`src/rtl/deser16_receiver.sv`:
```
// deser16_receiver: 16-bit serial-to-parallel receiver with a valid/ready hold register.
// Optional even-parity trailer bit and parity_err output when DESER16_PARITY_EN is defined.
module deser16_receiver #(
   parameter int MSB_FIRST = 0,
   parameter int CNT_W     = 4
) (
   input  logic        clk,
   input  logic        rst,
   input  logic        sin_data,
   input  logic        sin_valid,
   input  logic        sin_first,
   output logic [15:0] pout,
   output logic        pout_valid,
   input  logic        pout_ready,
   input  logic        clr_ovr,
   output logic        overrun,
   output logic        frame_err,
`ifdef DESER16_PARITY_EN
   output logic        parity_err,
`endif
   output logic        busy
);

`ifdef DESER16_PARITY_EN
   typedef enum logic [1:0] {IDLE, RECV, PAR} state_t;
`else
   typedef enum logic [1:0] {IDLE, RECV} state_t;
`endif

   state_t             state_q, state_d;
   logic [CNT_W-1:0]   cnt_q;
   logic [CNT_W-1:0]   wr_idx;
   logic [CNT_W-1:0]   pos;
   logic [15:0]        asm_q;
   logic [15:0]        merged;
   logic [15:0]        dword;
   logic               take;
   logic               resync;
   logic               complete;
   logic               deliver;
   logic               load;
   logic               drop;

   always_ff @(posedge clk or negedge rst) begin
      if (!rst) state_q <= IDLE;
      else      state_q <= state_d;
   end

   always_comb begin
      state_d = state_q;
      case (state_q)
         IDLE: if (sin_valid && sin_first) state_d = RECV;
         RECV: if (sin_valid && !sin_first && cnt_q == '1)
`ifdef DESER16_PARITY_EN
                  state_d = PAR;
`else
                  state_d = IDLE;
`endif
`ifdef DESER16_PARITY_EN
         PAR:  if (sin_valid) state_d = sin_first ? RECV : IDLE;
`endif
         default: state_d = IDLE;
      endcase
   end

   // Any strobe carrying sin_first restarts the word at index 0 on a cleared assembly register.
   always_comb begin
      take     = 1'b0;
      resync   = 1'b0;
      complete = 1'b0;
      deliver  = 1'b0;
      busy     = (state_q != IDLE);
      case (state_q)
         IDLE: take = sin_valid && sin_first;
         RECV: begin
            take     = sin_valid;
            resync   = sin_valid && sin_first;
            complete = sin_valid && !sin_first && cnt_q == '1;
         end
`ifdef DESER16_PARITY_EN
         PAR: begin
            resync  = sin_valid && sin_first;
            take    = resync;
            deliver = sin_valid && !sin_first;
         end
`endif
         default: ;
      endcase
`ifndef DESER16_PARITY_EN
      deliver = complete;
`endif
   end

   always_comb begin
      wr_idx = (state_q == RECV && !sin_first) ? cnt_q : '0;
      pos    = (MSB_FIRST != 0) ? CNT_W'(15) - wr_idx : wr_idx;
      merged = sin_first ? '0 : asm_q;
      merged[pos] = sin_data;
`ifdef DESER16_PARITY_EN
      dword = asm_q;
`else
      dword = merged;
`endif
      load = deliver && (!pout_valid || pout_ready);
      drop = deliver && !load;
   end

   always_ff @(posedge clk or negedge rst) begin
      if (!rst) begin
         cnt_q <= '0;
         asm_q <= '0;
      end else begin
         if (take) begin
            cnt_q <= wr_idx + CNT_W'(1);
            asm_q <= merged;
         end
`ifdef DESER16_PARITY_EN
         if (complete) cnt_q <= '0;
         if (deliver)  asm_q <= '0;
`else
         if (complete) begin
            cnt_q <= '0;
            asm_q <= '0;
         end
`endif
      end
   end

   always_ff @(posedge clk or negedge rst) begin
      if (!rst) begin
         pout       <= '0;
         pout_valid <= 1'b0;
         overrun    <= 1'b0;
         frame_err  <= 1'b0;
      end else begin
         if (load) begin
            pout       <= dword;
            pout_valid <= 1'b1;
         end else if (pout_ready) begin
            pout_valid <= 1'b0;
         end
         overrun   <= drop | (overrun & ~clr_ovr);
         frame_err <= resync;
      end
   end

`ifdef DESER16_PARITY_EN
   always_ff @(posedge clk or negedge rst) begin
      if (!rst)      parity_err <= 1'b0;
      else if (load) parity_err <= (^asm_q) ^ sin_data;
   end
`endif

endmodule
```
`config.mk`:
```
export PLATFORM = ihp-sg13g2
export DESIGN_NAME = deser16_receiver
export DESIGN_NICKNAME = d
export VERILOG_FILES = /design/src/rtl/deser16_receiver.sv
export SDC_FILE = /design/constraint.sdc
export NUM_CORES = 1
export LEC_CHECK = 0
export BUFFER_PORTS_ARGS = -buffer_cell sg13g2_buf_2
export CORE_MARGIN = 18
export CORE_UTILIZATION = 40
export DETAILED_ROUTE_END_ITERATION = 12
export GPL_TIMING_DRIVEN = 1
export PLACE_DENSITY_LB_ADDON = 0.25
export SYNTH_ARGS = -nofsm -noshare
export SYNTH_HDL_FRONTEND = slang
export SYNTH_SLANG_ARGS = --single-unit
```
`constraint.sdc`:
```
create_clock -name clk -period 1.5 [get_ports clk]
set_clock_uncertainty 0.1 [all_clocks]
set_input_delay 0.225 -clock clk [delete_from_list [all_inputs] [get_ports clk]]
set_output_delay 0.225 -clock clk [all_outputs]
set_load 0.005 [all_outputs]
```
==> flow_results.xml, run 1 <==
<?xml version="1.0" encoding="UTF-8"?>
<metrics>
  <group name="run_status">
    <metric name="outcome" unit="">finished, final reports clean</metric>
  </group>
  <group name="die">
    <metric name="die_width" unit="um">129.8</metric>
    <metric name="top_level_ports" unit="">27</metric>
    <metric name="number_of_placement_rows" unit="">24</metric>
    <metric name="start_util" unit="">0.4162</metric>
    <metric name="tap_cells" unit="">0</metric>
    <metric name="core_region_area" unit="um2">8448</metric>
    <metric name="dieHeight" unit="um">129.8</metric>
    <metric name="die-area" unit="um2">16840</metric>
  </group>
  <group name="worst_setup_path">
    <metric name="reg2reg_setup_slack" unit="ps">220</metric>
    <metric name="setup.worst_path.class" unit="">reg -&gt; reg</metric>
    <metric name="cp_slowest_stage_delay" unit="ps">260</metric>
    <metric name="critPathBufInv" unit="">1</metric>
    <metric name="worst-path-max-fanout" unit="">8</metric>
    <metric name="worstReg2RegStart" unit="">state_q[0]</metric>
    <metric name="reg2reg_depth" unit="">6</metric>
    <metric name="rr_endpoint" unit="">asm_q[3]</metric>
    <metric name="critPathTopFamily" unit="">simple AND/OR/NAND/NOR gates</metric>
    <metric name="sequence_of_cells_on_the_critical_path" unit="">nor2b_2, nand3_1, buf_1, nand2b_1, mux2_1, o21ai_1</metric>
    <metric name="end_kind" unit="">flip-flop</metric>
    <metric name="crit_required" unit="ps">1500</metric>
    <metric name="cp.arrival" unit="ps">1280</metric>
    <metric name="kind_of_start_point_of_the_critical_path" unit="">flip-flop</metric>
    <metric name="cpMaxStageDelayCell" unit="">dfrbpq_1</metric>
  </group>
  <group name="global_route">
    <metric name="grt_start_max_net_pins" unit="">9</metric>
    <metric name="grt_usage" unit="">0.05117</metric>
    <metric name="grt_antenna_before_repair" unit="">0</metric>
    <metric name="grt_pass1_vias" unit="">1541</metric>
    <metric name="global_route_wire_length_before_repair" unit="mm">9.568</metric>
    <metric name="grt.overflow.total" unit="">0</metric>
  </group>
  <group name="flow_run">
    <metric name="max_cap_violations" unit="">0</metric>
  </group>
  <group name="finish">
    <metric name="post_route_cells_drive_above_1_share" unit="">0.1920</metric>
    <metric name="multi_input_comb_area" unit="um2">1383</metric>
    <metric name="layout.nets" unit="">258</metric>
    <metric name="fillers" unit="">522</metric>
    <metric name="register_area" unit="um2">1911</metric>
    <metric name="n_antenna_cell" unit="">0</metric>
    <metric name="area_growth_syn_to_layout" unit="%">11.25</metric>
  </group>
  <group name="sta">
    <metric name="hold_viol" unit="">0</metric>
    <metric name="timing.setup.tns" unit="ps">0</metric>
    <metric name="post-route-period-util" unit="">0.8535</metric>
    <metric name="slew_headroom" unit="">0.9030</metric>
    <metric name="drv_fanout" unit="">0</metric>
    <metric name="worst_pin_slew" unit="ps">243.2</metric>
    <metric name="max_clock_freq" unit="MHz">781.1</metric>
    <metric name="rsz_0062_raised_after_global_routing" unit="">false</metric>
    <metric name="report.final.setup_viol" unit="">0</metric>
    <metric name="drv_slew" unit="">0</metric>
    <metric name="fin_crit" unit="ps">1280</metric>
  </group>
  <group name="route">
    <metric name="detail_route.drc_violations" unit="">0</metric>
    <metric name="via_per_inst" unit="">5.928</metric>
    <metric name="ant_nets" unit="">0</metric>
    <metric name="dr.pass1.iters" unit="">4</metric>
    <metric name="first_iter_violations" unit="">77</metric>
    <metric name="wl_per_cell" unit="um">23.59</metric>
    <metric name="drt-total-wl" unit="mm">5.898</metric>
    <metric name="num_vias" unit="">1482</metric>
  </group>
  <group name="power_and_ir_drop">
    <metric name="p_total" unit="mW">2.163</metric>
    <metric name="power_density" unit="nW/um2">552.9</metric>
    <metric name="vdd.ir_drop.worst" unit="mV">3.707</metric>
    <metric name="p_leak" unit="nW">299.4</metric>
  </group>
  <group name="synth">
    <metric name="yosys-top-cells-area" unit="">dfrbpq_1 54%, nand2_1 12%, o21ai_1 9.5%</metric>
    <metric name="synth.top_cell.area_share" unit="">0.5434</metric>
    <metric name="postSynthAreaPerCell" unit="um2">17.67</metric>
    <metric name="synth_cell_types" unit="">25</metric>
    <metric name="yosysWarnings" unit="">1</metric>
    <metric name="syn_inst" unit="">199</metric>
    <metric name="synth_top_flop_cell" unit="">dfrbpq_1</metric>
    <metric name="synthSimpleGateAreaFrac" unit="">0.2018</metric>
    <metric name="synth_compound_gate_area_share" unit="">0.1140</metric>
    <metric name="synth_largest_area_cell" unit="">dfrbpq_1</metric>
    <metric name="synth_fp_nets" unit="">206</metric>
    <metric name="xor_xnor_portion_of_the_synthesized_cell_area" unit="">0</metric>
    <metric name="synth_comb_area_leader" unit="">simple AND/OR/NAND/NOR gates</metric>
    <metric name="synth.ff_latch_count" unit="">39</metric>
    <metric name="mux_share_of_post_synthesis_cell_area" unit="">0.07740</metric>
    <metric name="yosysSeqAreaShare" unit="">0.5434</metric>
    <metric name="mappedNetlistArea" unit="um2">3516</metric>
  </group>
  <group name="placed_design">
    <metric name="place.detailed.hpwl" unit="mm">4.456</metric>
    <metric name="finalWeightedCongestion" unit="">0.4734</metric>
    <metric name="port_buffers" unit="">26</metric>
  </group>
  <group name="clock_tree">
    <metric name="cts_resized" unit="">0</metric>
    <metric name="cts.reportedPaths.clkPinSlew" unit="ps">40</metric>
    <metric name="clkLatencyLatePin" unit="ps">230</metric>
    <metric name="cts.sink_count" unit="">39</metric>
    <metric name="htreeDepth" unit="">3</metric>
    <metric name="cts_buffers" unit="">9</metric>
    <metric name="clockRootBuffer" unit="">buf_4</metric>
    <metric name="holdBufCountCts" unit="">0</metric>
    <metric name="clock_path_buffers" unit="">2</metric>
    <metric name="cts_tree" unit="">built</metric>
  </group>
  <group name="hold_path">
    <metric name="hold_path_depth" unit="">3</metric>
    <metric name="min_from" unit="">clr_ovr</metric>
    <metric name="min_path_type" unit="">in -&gt; reg</metric>
    <metric name="holdPathEnd" unit="">overrun</metric>
  </group>
</metrics>
## tightest hold or removal path, cell delays in order
cell	delay (ps)
buf_2	50
nand2b_1	60
o21ai_1	40
## cells by family after synthesis
family | count (synthesis)
compound gates | 43
buf+inv | 18
flops | 39
mux | 15
simple gates | 84
## stage by stage
stage	setup WS (ps)	util	instances	hold slack (ps)	area (um2)
finish	219.8	0.4631	250	79.75	3912
global route	90.43	0.4631	250	61.07	3912
CTS	141.0	0.4622	249	70.52	3905
detailed placement	161.1	0.4461	239	176.1	3769
global placement	152.8	0.4461	239	171.9	3769
floorplan	329.1	-	199	162.5	3516
## repair_timing
action | in CTS | in global routing
setup buffers | 0 | 1
endpoints found under the hold margin | 0 | 0
endpoints found under the setup margin | 0 | 2
## flip-flops by register name, summed over array words and instances (netlist names)
register    cells
pout           16
asm_q          15
cnt_q           4
frame_err       1
overrun         1
pout_valid      1
state_q         1
## routing by layer
metal   wire, um  part of all wire  track usage
Metal5         0                 0            0
Metal4        34            0.0058            0
Metal3      2766              0.47      0.08611
Metal2      3097              0.53       0.1230
## report_power, final
group	internal (mW)	switching, mW
Combinational	0.0807	0.107
Clock	0.222	0.230
Sequential	1.49	0.0378
## how the worst max path moves through the flow
stage	startpoint	to	slack [ps]	depth (start not counted)
final	state_q[0]	asm_q[3]	220	6
after global routing	state_q[0]	pout[1]	90	6
after CTS	state_q[0]	pout[1]	140	6
after detailed placement	sin_first	asm_q[5]	160	7
after global placement	sin_first	pout[1]	150	7
after floorplan	state_q[0]	asm_q[14]	330	5
## placed cells by master, fill, tap and decap left out
master	count
a21o_1	2
a21oi_1	2
a22oi_1	2
buf_1	22
buf_2	29
buf_4	10
dfrbpq_1	39
inv_1	6
inv_2	1
inv_4	1
mux2_1	15
nand2_1	59
nand2b_1	5
nand3_1	3
nand4_1	2
nor2_1	1
nor2_2	1
nor2b_1	3
nor2b_2	1
nor3_1	4
nor3_2	1
nor4_2	3
o21ai_1	37
or2_2	1
## final cells by class
class	instances	area share
clock buffers	9	0.03340
clock inverters	1	0.001391
inverters	7	0.01160
multi-input cells	142	0.3534
flip-flops and latches	39	0.4884
repair buffers	52	0.1118
## cell usage after synthesis, types with 2 or more instances
| cell type | instances |
|---|---|
| a21o_1 | 2 |
| a21oi_1 | 2 |
| a22oi_1 | 2 |
| buf_1 | 3 |
| buf_4 | 2 |
| buf_8 | 5 |
| dfrbpq_1 | 39 |
| inv_1 | 5 |
| mux2_1 | 15 |
| nand2_1 | 59 |
| nand2b_1 | 5 |
| nand3_1 | 3 |
| nand4_1 | 2 |
| nor2b_1 | 3 |
| nor3_1 | 4 |
| nor4_2 | 3 |
| o21ai_1 | 37 |
Power figures use the tool's default switching activity.
==> inputs of run 2 (changes only) <==
- GPL_TIMING_DRIVEN: 1 -> 0
==> run 2 against run 1 <==
  * Via count increased by 2.6%
  * Fmax fell by 6.7%
  * Cell count is 1.6% higher
  * Final area rose by 3.0%
  * First-iteration DRC count grew 5.2%
  * Clock power about the same
  * Routed wire length up 10%
  * Critical path depth grew 1
  * Sequential power about the same
  * Hold slack better by 6.0 ps
  * Global-route usage grew 0.56 points
==> flow_results.xml, run 2 (synthesis gave the netlist of run 1 again) <==
<?xml version="1.0" encoding="UTF-8"?>
<metrics>
  <group name="global_route">
    <metric name="global_route_wire_length_before_repair" unit="mm">10.62</metric>
    <metric name="grt.overflow.total" unit="">0</metric>
    <metric name="grt_antenna_before_repair" unit="">0</metric>
    <metric name="grt_usage" unit="">0.05674</metric>
    <metric name="grt_start_max_net_pins" unit="">9</metric>
    <metric name="grt_pass1_vias" unit="">1712</metric>
  </group>
  <group name="finish">
    <metric name="highest_count_cells_in_the_layout_ignoring_fill_and_taps" unit="">59 x nand2_1, 38 x dfrbpq_1, 37 x o21ai_1</metric>
    <metric name="finish.cell_count_without_fillers" unit="">254</metric>
    <metric name="finish.utilization" unit="">0.4768</metric>
    <metric name="post_route_cells_drive_above_1_share" unit="">0.2087</metric>
    <metric name="multi_input_comb_area" unit="um2">1383</metric>
    <metric name="mostFrequentLayoutCell" unit="">nand2_1</metric>
    <metric name="n_antenna_cell" unit="">0</metric>
    <metric name="layout.nets" unit="">262</metric>
    <metric name="largest_register_ffs" unit="">16</metric>
    <metric name="registers.top_by_ff_count" unit="">pout</metric>
    <metric name="register_area" unit="um2">1912</metric>
    <metric name="area_growth_syn_to_layout" unit="%">14.55</metric>
    <metric name="fillers" unit="">492</metric>
    <metric name="largestRegisters" unit="">pout (16), asm_q (15), cnt_q (4)</metric>
  </group>
  <group name="worst_setup_path">
    <metric name="cpMaxStageDelayCell" unit="">dfrbpq_1</metric>
    <metric name="critPathBufInv" unit="">3</metric>
    <metric name="setup.worst_path.class" unit="">reg -&gt; reg</metric>
    <metric name="crit_required" unit="ps">1490</metric>
    <metric name="kind_of_start_point_of_the_critical_path" unit="">flip-flop</metric>
    <metric name="cp_slowest_stage_delay" unit="ps">250</metric>
    <metric name="sequence_of_cells_on_the_critical_path" unit="">nand4_1, nor2_2, nand3_1, buf_4, buf_8, buf_1, o21ai_1</metric>
    <metric name="critPathTopFamily" unit="">simple AND/OR/NAND/NOR gates</metric>
    <metric name="cp.arrival" unit="ps">1370</metric>
    <metric name="worst-path-max-fanout" unit="">8</metric>
    <metric name="end_kind" unit="">flip-flop</metric>
    <metric name="reg2reg_setup_slack" unit="ps">130</metric>
  </group>
  <group name="die">
    <metric name="core_region_area" unit="um2">8448</metric>
    <metric name="die_width" unit="um">129.8</metric>
    <metric name="number_of_placement_rows" unit="">24</metric>
    <metric name="top_level_ports" unit="">27</metric>
    <metric name="start_util" unit="">0.4162</metric>
    <metric name="tap_cells" unit="">0</metric>
    <metric name="die-area" unit="um2">16840</metric>
    <metric name="dieHeight" unit="um">129.8</metric>
  </group>
  <group name="power_and_ir_drop">
    <metric name="switching_share" unit="">0.1752</metric>
    <metric name="power.clock.fraction" unit="">0.209</metric>
    <metric name="p_seq_frac" unit="">0.700</metric>
    <metric name="total_switching_power" unit="mW">0.3810</metric>
    <metric name="internal_pwr_total" unit="mW">1.793</metric>
    <metric name="p_leak" unit="nW">296.7</metric>
    <metric name="vdd.ir_drop.worst" unit="mV">4.178</metric>
    <metric name="p_total" unit="mW">2.175</metric>
    <metric name="share_comb_of_total_power" unit="">0.091</metric>
    <metric name="power_density" unit="nW/um2">539.9</metric>
  </group>
  <group name="route">
    <metric name="first_iter_violations" unit="">81</metric>
    <metric name="wl_per_cell" unit="um">25.60</metric>
    <metric name="drt-total-wl" unit="mm">6.502</metric>
    <metric name="detail_route.drc_violations" unit="">0</metric>
    <metric name="via_per_inst" unit="">5.988</metric>
    <metric name="dr.pass1.iters" unit="">4</metric>
    <metric name="num_vias" unit="">1521</metric>
    <metric name="ant_nets" unit="">0</metric>
  </group>
  <group name="clock_tree">
    <metric name="cts_tree" unit="">built</metric>
    <metric name="clkLatencyLatePin" unit="ps">230</metric>
    <metric name="htreeDepth" unit="">3</metric>
    <metric name="clock_path_buffers" unit="">2</metric>
    <metric name="cts.reportedPaths.clkPinSlew" unit="ps">40</metric>
    <metric name="holdBufCountCts" unit="">0</metric>
    <metric name="cts.sink_count" unit="">39</metric>
    <metric name="cts_buffers" unit="">9</metric>
    <metric name="clockRootBuffer" unit="">buf_4</metric>
  </group>
  <group name="sta">
    <metric name="report.final.setup_viol" unit="">0</metric>
    <metric name="layout_setup_ws" unit="ps">127.9</metric>
    <metric name="post-route-period-util" unit="">0.9147</metric>
    <metric name="max_clock_freq" unit="MHz">728.8</metric>
    <metric name="drv_fanout" unit="">0</metric>
    <metric name="hold_viol" unit="">0</metric>
    <metric name="drv_slew" unit="">0</metric>
    <metric name="hold_slack" unit="ps">85.74</metric>
    <metric name="slew_headroom" unit="">0.8764</metric>
    <metric name="fin_crit" unit="ps">1372</metric>
    <metric name="worst_pin_slew" unit="ps">310.0</metric>
    <metric name="rsz_0062_raised_after_global_routing" unit="">false</metric>
  </group>
  <group name="placed_design">
    <metric name="place.detailed.hpwl" unit="mm">4.972</metric>
    <metric name="total_placed_cells_including_tap_cells" unit="">241</metric>
    <metric name="port_buffers" unit="">25</metric>
    <metric name="finalWeightedCongestion" unit="">0.4734</metric>
    <metric name="pre_cts_ws" unit="ps">-131.4</metric>
  </group>
  <group name="flow_run">
    <metric name="max_cap_violations" unit="">0</metric>
  </group>
  <group name="hold_path">
    <metric name="min_path_type" unit="">in -&gt; reg</metric>
  </group>
  <group name="run_status">
    <metric name="outcome" unit="">finished, final reports clean</metric>
  </group>
</metrics>
## run 2: path summary, 6_finish.rpt
kind                                    to      from  cells past startpoint
worst max-delay path              pout[11]  cnt_q[0]                      7
worst min-delay path               overrun   clr_ovr                      3
worst max register to register    pout[11]  cnt_q[0]                      7
worst min register to register    pout[12]  pout[12]                      2
max in group asynchronous       pout_valid       rst                      3
min in group asynchronous          pout[0]       rst                      2
## run 2: final cells by class
cell class              instances  area share
repair buffers                 45     0.09279
multi-input cells             142      0.3432
flip-flops and latches         39      0.4748
plain buffers                  11     0.04414
inverters                       7     0.01126
clock inverters                 1    0.001351
clock buffers                   9     0.03243
## run 2: per-layer routing
metal	vias up	global-route usage	routed length, um
Metal1	812	-	-
Metal2	686	0.1382	3307
Metal3	23	0.09415	3010
Metal4	0	0	185
Metal5	-	0	0
## run 2: repair_timing
item,in CTS,in global routing
setup buffers,1,2
pin swaps,1,2
endpoints found under the hold margin,0,0
setup endpoints to repair,10,21
resized for setup,0,2
## run 2: power by group through the flow
| stage | logic, mW | registers [mW] | clock network [mW] |
|---|---|---|---|
| 5_1_grt | 0.223 | 1.53 | 0.512 |
| 3_3_place_gp | 0.184 | 1.54 | 0 |
| 4_1_cts | 0.201 | 1.52 | 0.468 |
| 2_1_floorplan | 0.125 | 1.53 | 0 |
| 3_5_place_dp | 0.198 | 1.54 | 0 |
| 6_report | 0.199 | 1.52 | 0.453 |
## run 2: stage by stage
step,setup TNS (ps),cell area [um2]
2_1_floorplan,0,3516
3_3_place_gp,0,3743
3_5_place_dp,-2332,3866
4_1_cts,0,4010
5_1_grt,0,4028
6_report,0,4028
## run 2: worst register-to-register path: stages (launching register included)
cell and delay (ps):
dfrbpq_1 250, nand4_1 190, nor2_2 130, nand3_1 100, buf_4 110, buf_8 80, buf_1 150, o21ai_1 120
==> inputs of run 3 (changes only) <==
- CORE_UTILIZATION: 40 -> 57
==> run 3 against run 2 <==
  * Clock-buffer cell count stayed put
  * Total power hardly changed
  * Routed wire length is 2.4% lower
  * Non-clock buffer count is 2 lower
  * Cell count is 0.79% lower
  * Clock power is 0.9% lower
  * Via count is 2.3% higher
  * Largest cell class unchanged
  * Highest routed layer unchanged
==> flow_results.xml, run 3 (synthesis gave the netlist of run 1 again) <==
<?xml version="1.0" encoding="UTF-8"?>
<metrics>
  <group name="die">
    <metric name="die_width" unit="um">114.5</metric>
    <metric name="die-area" unit="um2">13120</metric>
    <metric name="top_level_ports" unit="">27</metric>
    <metric name="tap_cells" unit="">0</metric>
    <metric name="start_util" unit="">0.5945</metric>
    <metric name="dieHeight" unit="um">114.5</metric>
    <metric name="core_region_area" unit="um2">5915</metric>
    <metric name="number_of_placement_rows" unit="">20</metric>
  </group>
  <group name="worst_setup_path">
    <metric name="crit_end" unit="">asm_q[9]</metric>
    <metric name="setup.worst_path.class" unit="">reg -&gt; reg</metric>
    <metric name="end_kind" unit="">flip-flop</metric>
    <metric name="reg2reg_depth" unit="">7</metric>
    <metric name="kind_of_start_point_of_the_critical_path" unit="">flip-flop</metric>
    <metric name="rr_endpoint" unit="">asm_q[9]</metric>
    <metric name="critPathLaunch" unit="">cnt_q[1]</metric>
    <metric name="reg2reg_setup_slack" unit="ps">80</metric>
    <metric name="cp.arrival" unit="ps">1410</metric>
    <metric name="cp_slowest_stage_delay" unit="ps">230</metric>
    <metric name="cpMaxStageDelayCell" unit="">dfrbpq_1</metric>
    <metric name="crit_required" unit="ps">1500</metric>
    <metric name="worstReg2RegStart" unit="">cnt_q[1]</metric>
    <metric name="sequence_of_cells_on_the_critical_path" unit="">nand4_1, nor2_2, or2_2, buf_4, buf_8, buf_1, o21ai_1</metric>
    <metric name="worst-path-max-fanout" unit="">8</metric>
  </group>
  <group name="sta">
    <metric name="report.final.setup_viol" unit="">0</metric>
    <metric name="hold_viol" unit="">0</metric>
    <metric name="drv_slew" unit="">0</metric>
    <metric name="worst_pin_slew" unit="ps">296.9</metric>
    <metric name="rsz_0062_raised_after_global_routing" unit="">false</metric>
    <metric name="fin_crit" unit="ps">1418</metric>
    <metric name="hold_slack" unit="ps">76.34</metric>
    <metric name="max_clock_freq" unit="MHz">705.1</metric>
    <metric name="drv_fanout" unit="">0</metric>
    <metric name="post-route-period-util" unit="">0.9455</metric>
    <metric name="slew_headroom" unit="">0.8816</metric>
  </group>
  <group name="run_status">
    <metric name="outcome" unit="">finished, final reports clean</metric>
  </group>
  <group name="power_and_ir_drop">
    <metric name="p_leak" unit="nW">139.6</metric>
    <metric name="vdd.ir_drop.worst" unit="mV">3.303</metric>
    <metric name="power_density" unit="nW/um2">540.9</metric>
  </group>
  <group name="finish">
    <metric name="largest_register_ffs" unit="">16</metric>
    <metric name="n_antenna_cell" unit="">0</metric>
    <metric name="fillers" unit="">295</metric>
    <metric name="mostFrequentLayoutCell" unit="">nand2_1</metric>
    <metric name="finish.cell_count_without_fillers" unit="">252</metric>
    <metric name="largestRegisters" unit="">pout (16), asm_q (15), cnt_q (4)</metric>
    <metric name="registers.top_by_ff_count" unit="">pout</metric>
    <metric name="area_growth_syn_to_layout" unit="%">14.29</metric>
    <metric name="highest_count_cells_in_the_layout_ignoring_fill_and_taps" unit="">59 x nand2_1, 37 x o21ai_1, 36 x dfrbpq_1</metric>
    <metric name="final_design_area_no_fill" unit="um2">4019</metric>
    <metric name="layout.nets" unit="">260</metric>
    <metric name="post_route_cells_drive_above_1_share" unit="">0.2222</metric>
    <metric name="finish.utilization" unit="">0.6794</metric>
  </group>
  <group name="clock_tree">
    <metric name="cts.reportedPaths.clkPinSlew" unit="ps">40</metric>
    <metric name="cts_buffers" unit="">9</metric>
    <metric name="clock_path_buffers" unit="">2</metric>
    <metric name="cts_tree" unit="">built</metric>
    <metric name="clkLatencyLatePin" unit="ps">220</metric>
    <metric name="htreeDepth" unit="">3</metric>
    <metric name="clockRootBuffer" unit="">buf_4</metric>
    <metric name="cts.sink_count" unit="">39</metric>
    <metric name="holdBufCountCts" unit="">0</metric>
  </group>
  <group name="global_route">
    <metric name="global_route_wire_length_before_repair" unit="mm">10.14</metric>
    <metric name="grt_pass1_vias" unit="">1578</metric>
    <metric name="grt_usage" unit="">0.07153</metric>
    <metric name="grt_antenna_before_repair" unit="">0</metric>
    <metric name="grt.overflow.total" unit="">0</metric>
    <metric name="grt_start_max_net_pins" unit="">9</metric>
  </group>
  <group name="placed_design">
    <metric name="port_buffers" unit="">25</metric>
    <metric name="total_placed_cells_including_tap_cells" unit="">240</metric>
    <metric name="place.detailed.hpwl" unit="mm">5.003</metric>
    <metric name="instance_area_after_placement" unit="um2">3859</metric>
    <metric name="finalWeightedCongestion" unit="">0.4546</metric>
  </group>
  <group name="route">
    <metric name="dr.pass1.iters" unit="">4</metric>
    <metric name="detail_route.drc_violations" unit="">0</metric>
    <metric name="wl_per_cell" unit="um">25.18</metric>
    <metric name="first_iter_violations" unit="">160</metric>
    <metric name="drt-total-wl" unit="mm">6.346</metric>
    <metric name="num_vias" unit="">1556</metric>
    <metric name="ant_nets" unit="">0</metric>
    <metric name="via_per_inst" unit="">6.175</metric>
  </group>
  <group name="hold_path">
    <metric name="min_path_type" unit="">in -&gt; async</metric>
  </group>
  <group name="flow_run">
    <metric name="max_cap_violations" unit="">0</metric>
  </group>
</metrics>
run 3: cell types whose count changed in the layout (fill, tap and decap cells not counted), sizes merged:
cell / change
buf: -2
run 3: worst min path at each step:
stage	cells past startpoint	end
2_1_floorplan	2	asm_q[14]
3_3_place_gp	2	pout[7]
3_5_place_dp	2	pout[1]
4_1_cts	1	pout[14]
5_1_grt	1	pout[14]
6_report	1	pout[14]
run 3: final cells by class:
class | count | area (um2) | area share
Sequential cell | 39 | 1916 | 0.4767
Inverter | 7 | 45.36 | 0.01129
Multi-Input combinational cell | 142 | 1383 | 0.3440
Clock inverter | 1 | 5.443 | 0.001354
Buffer | 11 | 177.8 | 0.04424
Clock buffer | 9 | 130.6 | 0.03251
Timing Repair Buffer | 43 | 361.1 | 0.08984
run 3: per-stage QoR:
stage | setup TNS (ps) | setup slack [ps] | power (mW)
final | 0 | 81.81 | 2.174
after global routing | 0 | 8.509 | 2.255
after CTS | 0 | 7.575 | 2.181
after detailed placement | -1796 | -91.92 | 1.737
after global placement | 0 | 155.6 | 1.717
after floorplan | 0 | 329.1 | 1.658
run 3: repair_timing:
| action | CTS | global route |
|---|---|---|
| setup buffers | 0 | 2 |
| gates resized for setup | 0 | 5 |
| endpoints found under the setup margin | 0 | 23 |
| endpoints found under the hold margin | 0 | 0 |
run 3: report_power, final:
part           internal [mW]  switching [mW]
Sequential              1.49          0.0387
Combinational         0.0859           0.112
Clock                  0.222           0.227
Total                   1.80           0.378
run 3: per-layer routing:
metal | GRT usage | routed length [um] | up-vias
Metal5 | 0 | 0 | -
Metal1 | - | - | 809
Metal3 | 0.1016 | 2570 | 35
Metal2 | 0.1959 | 3619 | 712
Metal4 | 0 | 156 | 0
run 3: worst max-delay path, delay by kind of cell (launching register included):
family,cells,cell delay (ps)
AO/OA/AOI/OAI,1,120
buffers and inverters,3,360
flip-flops,1,230
AND/OR/NAND/NOR,3,480
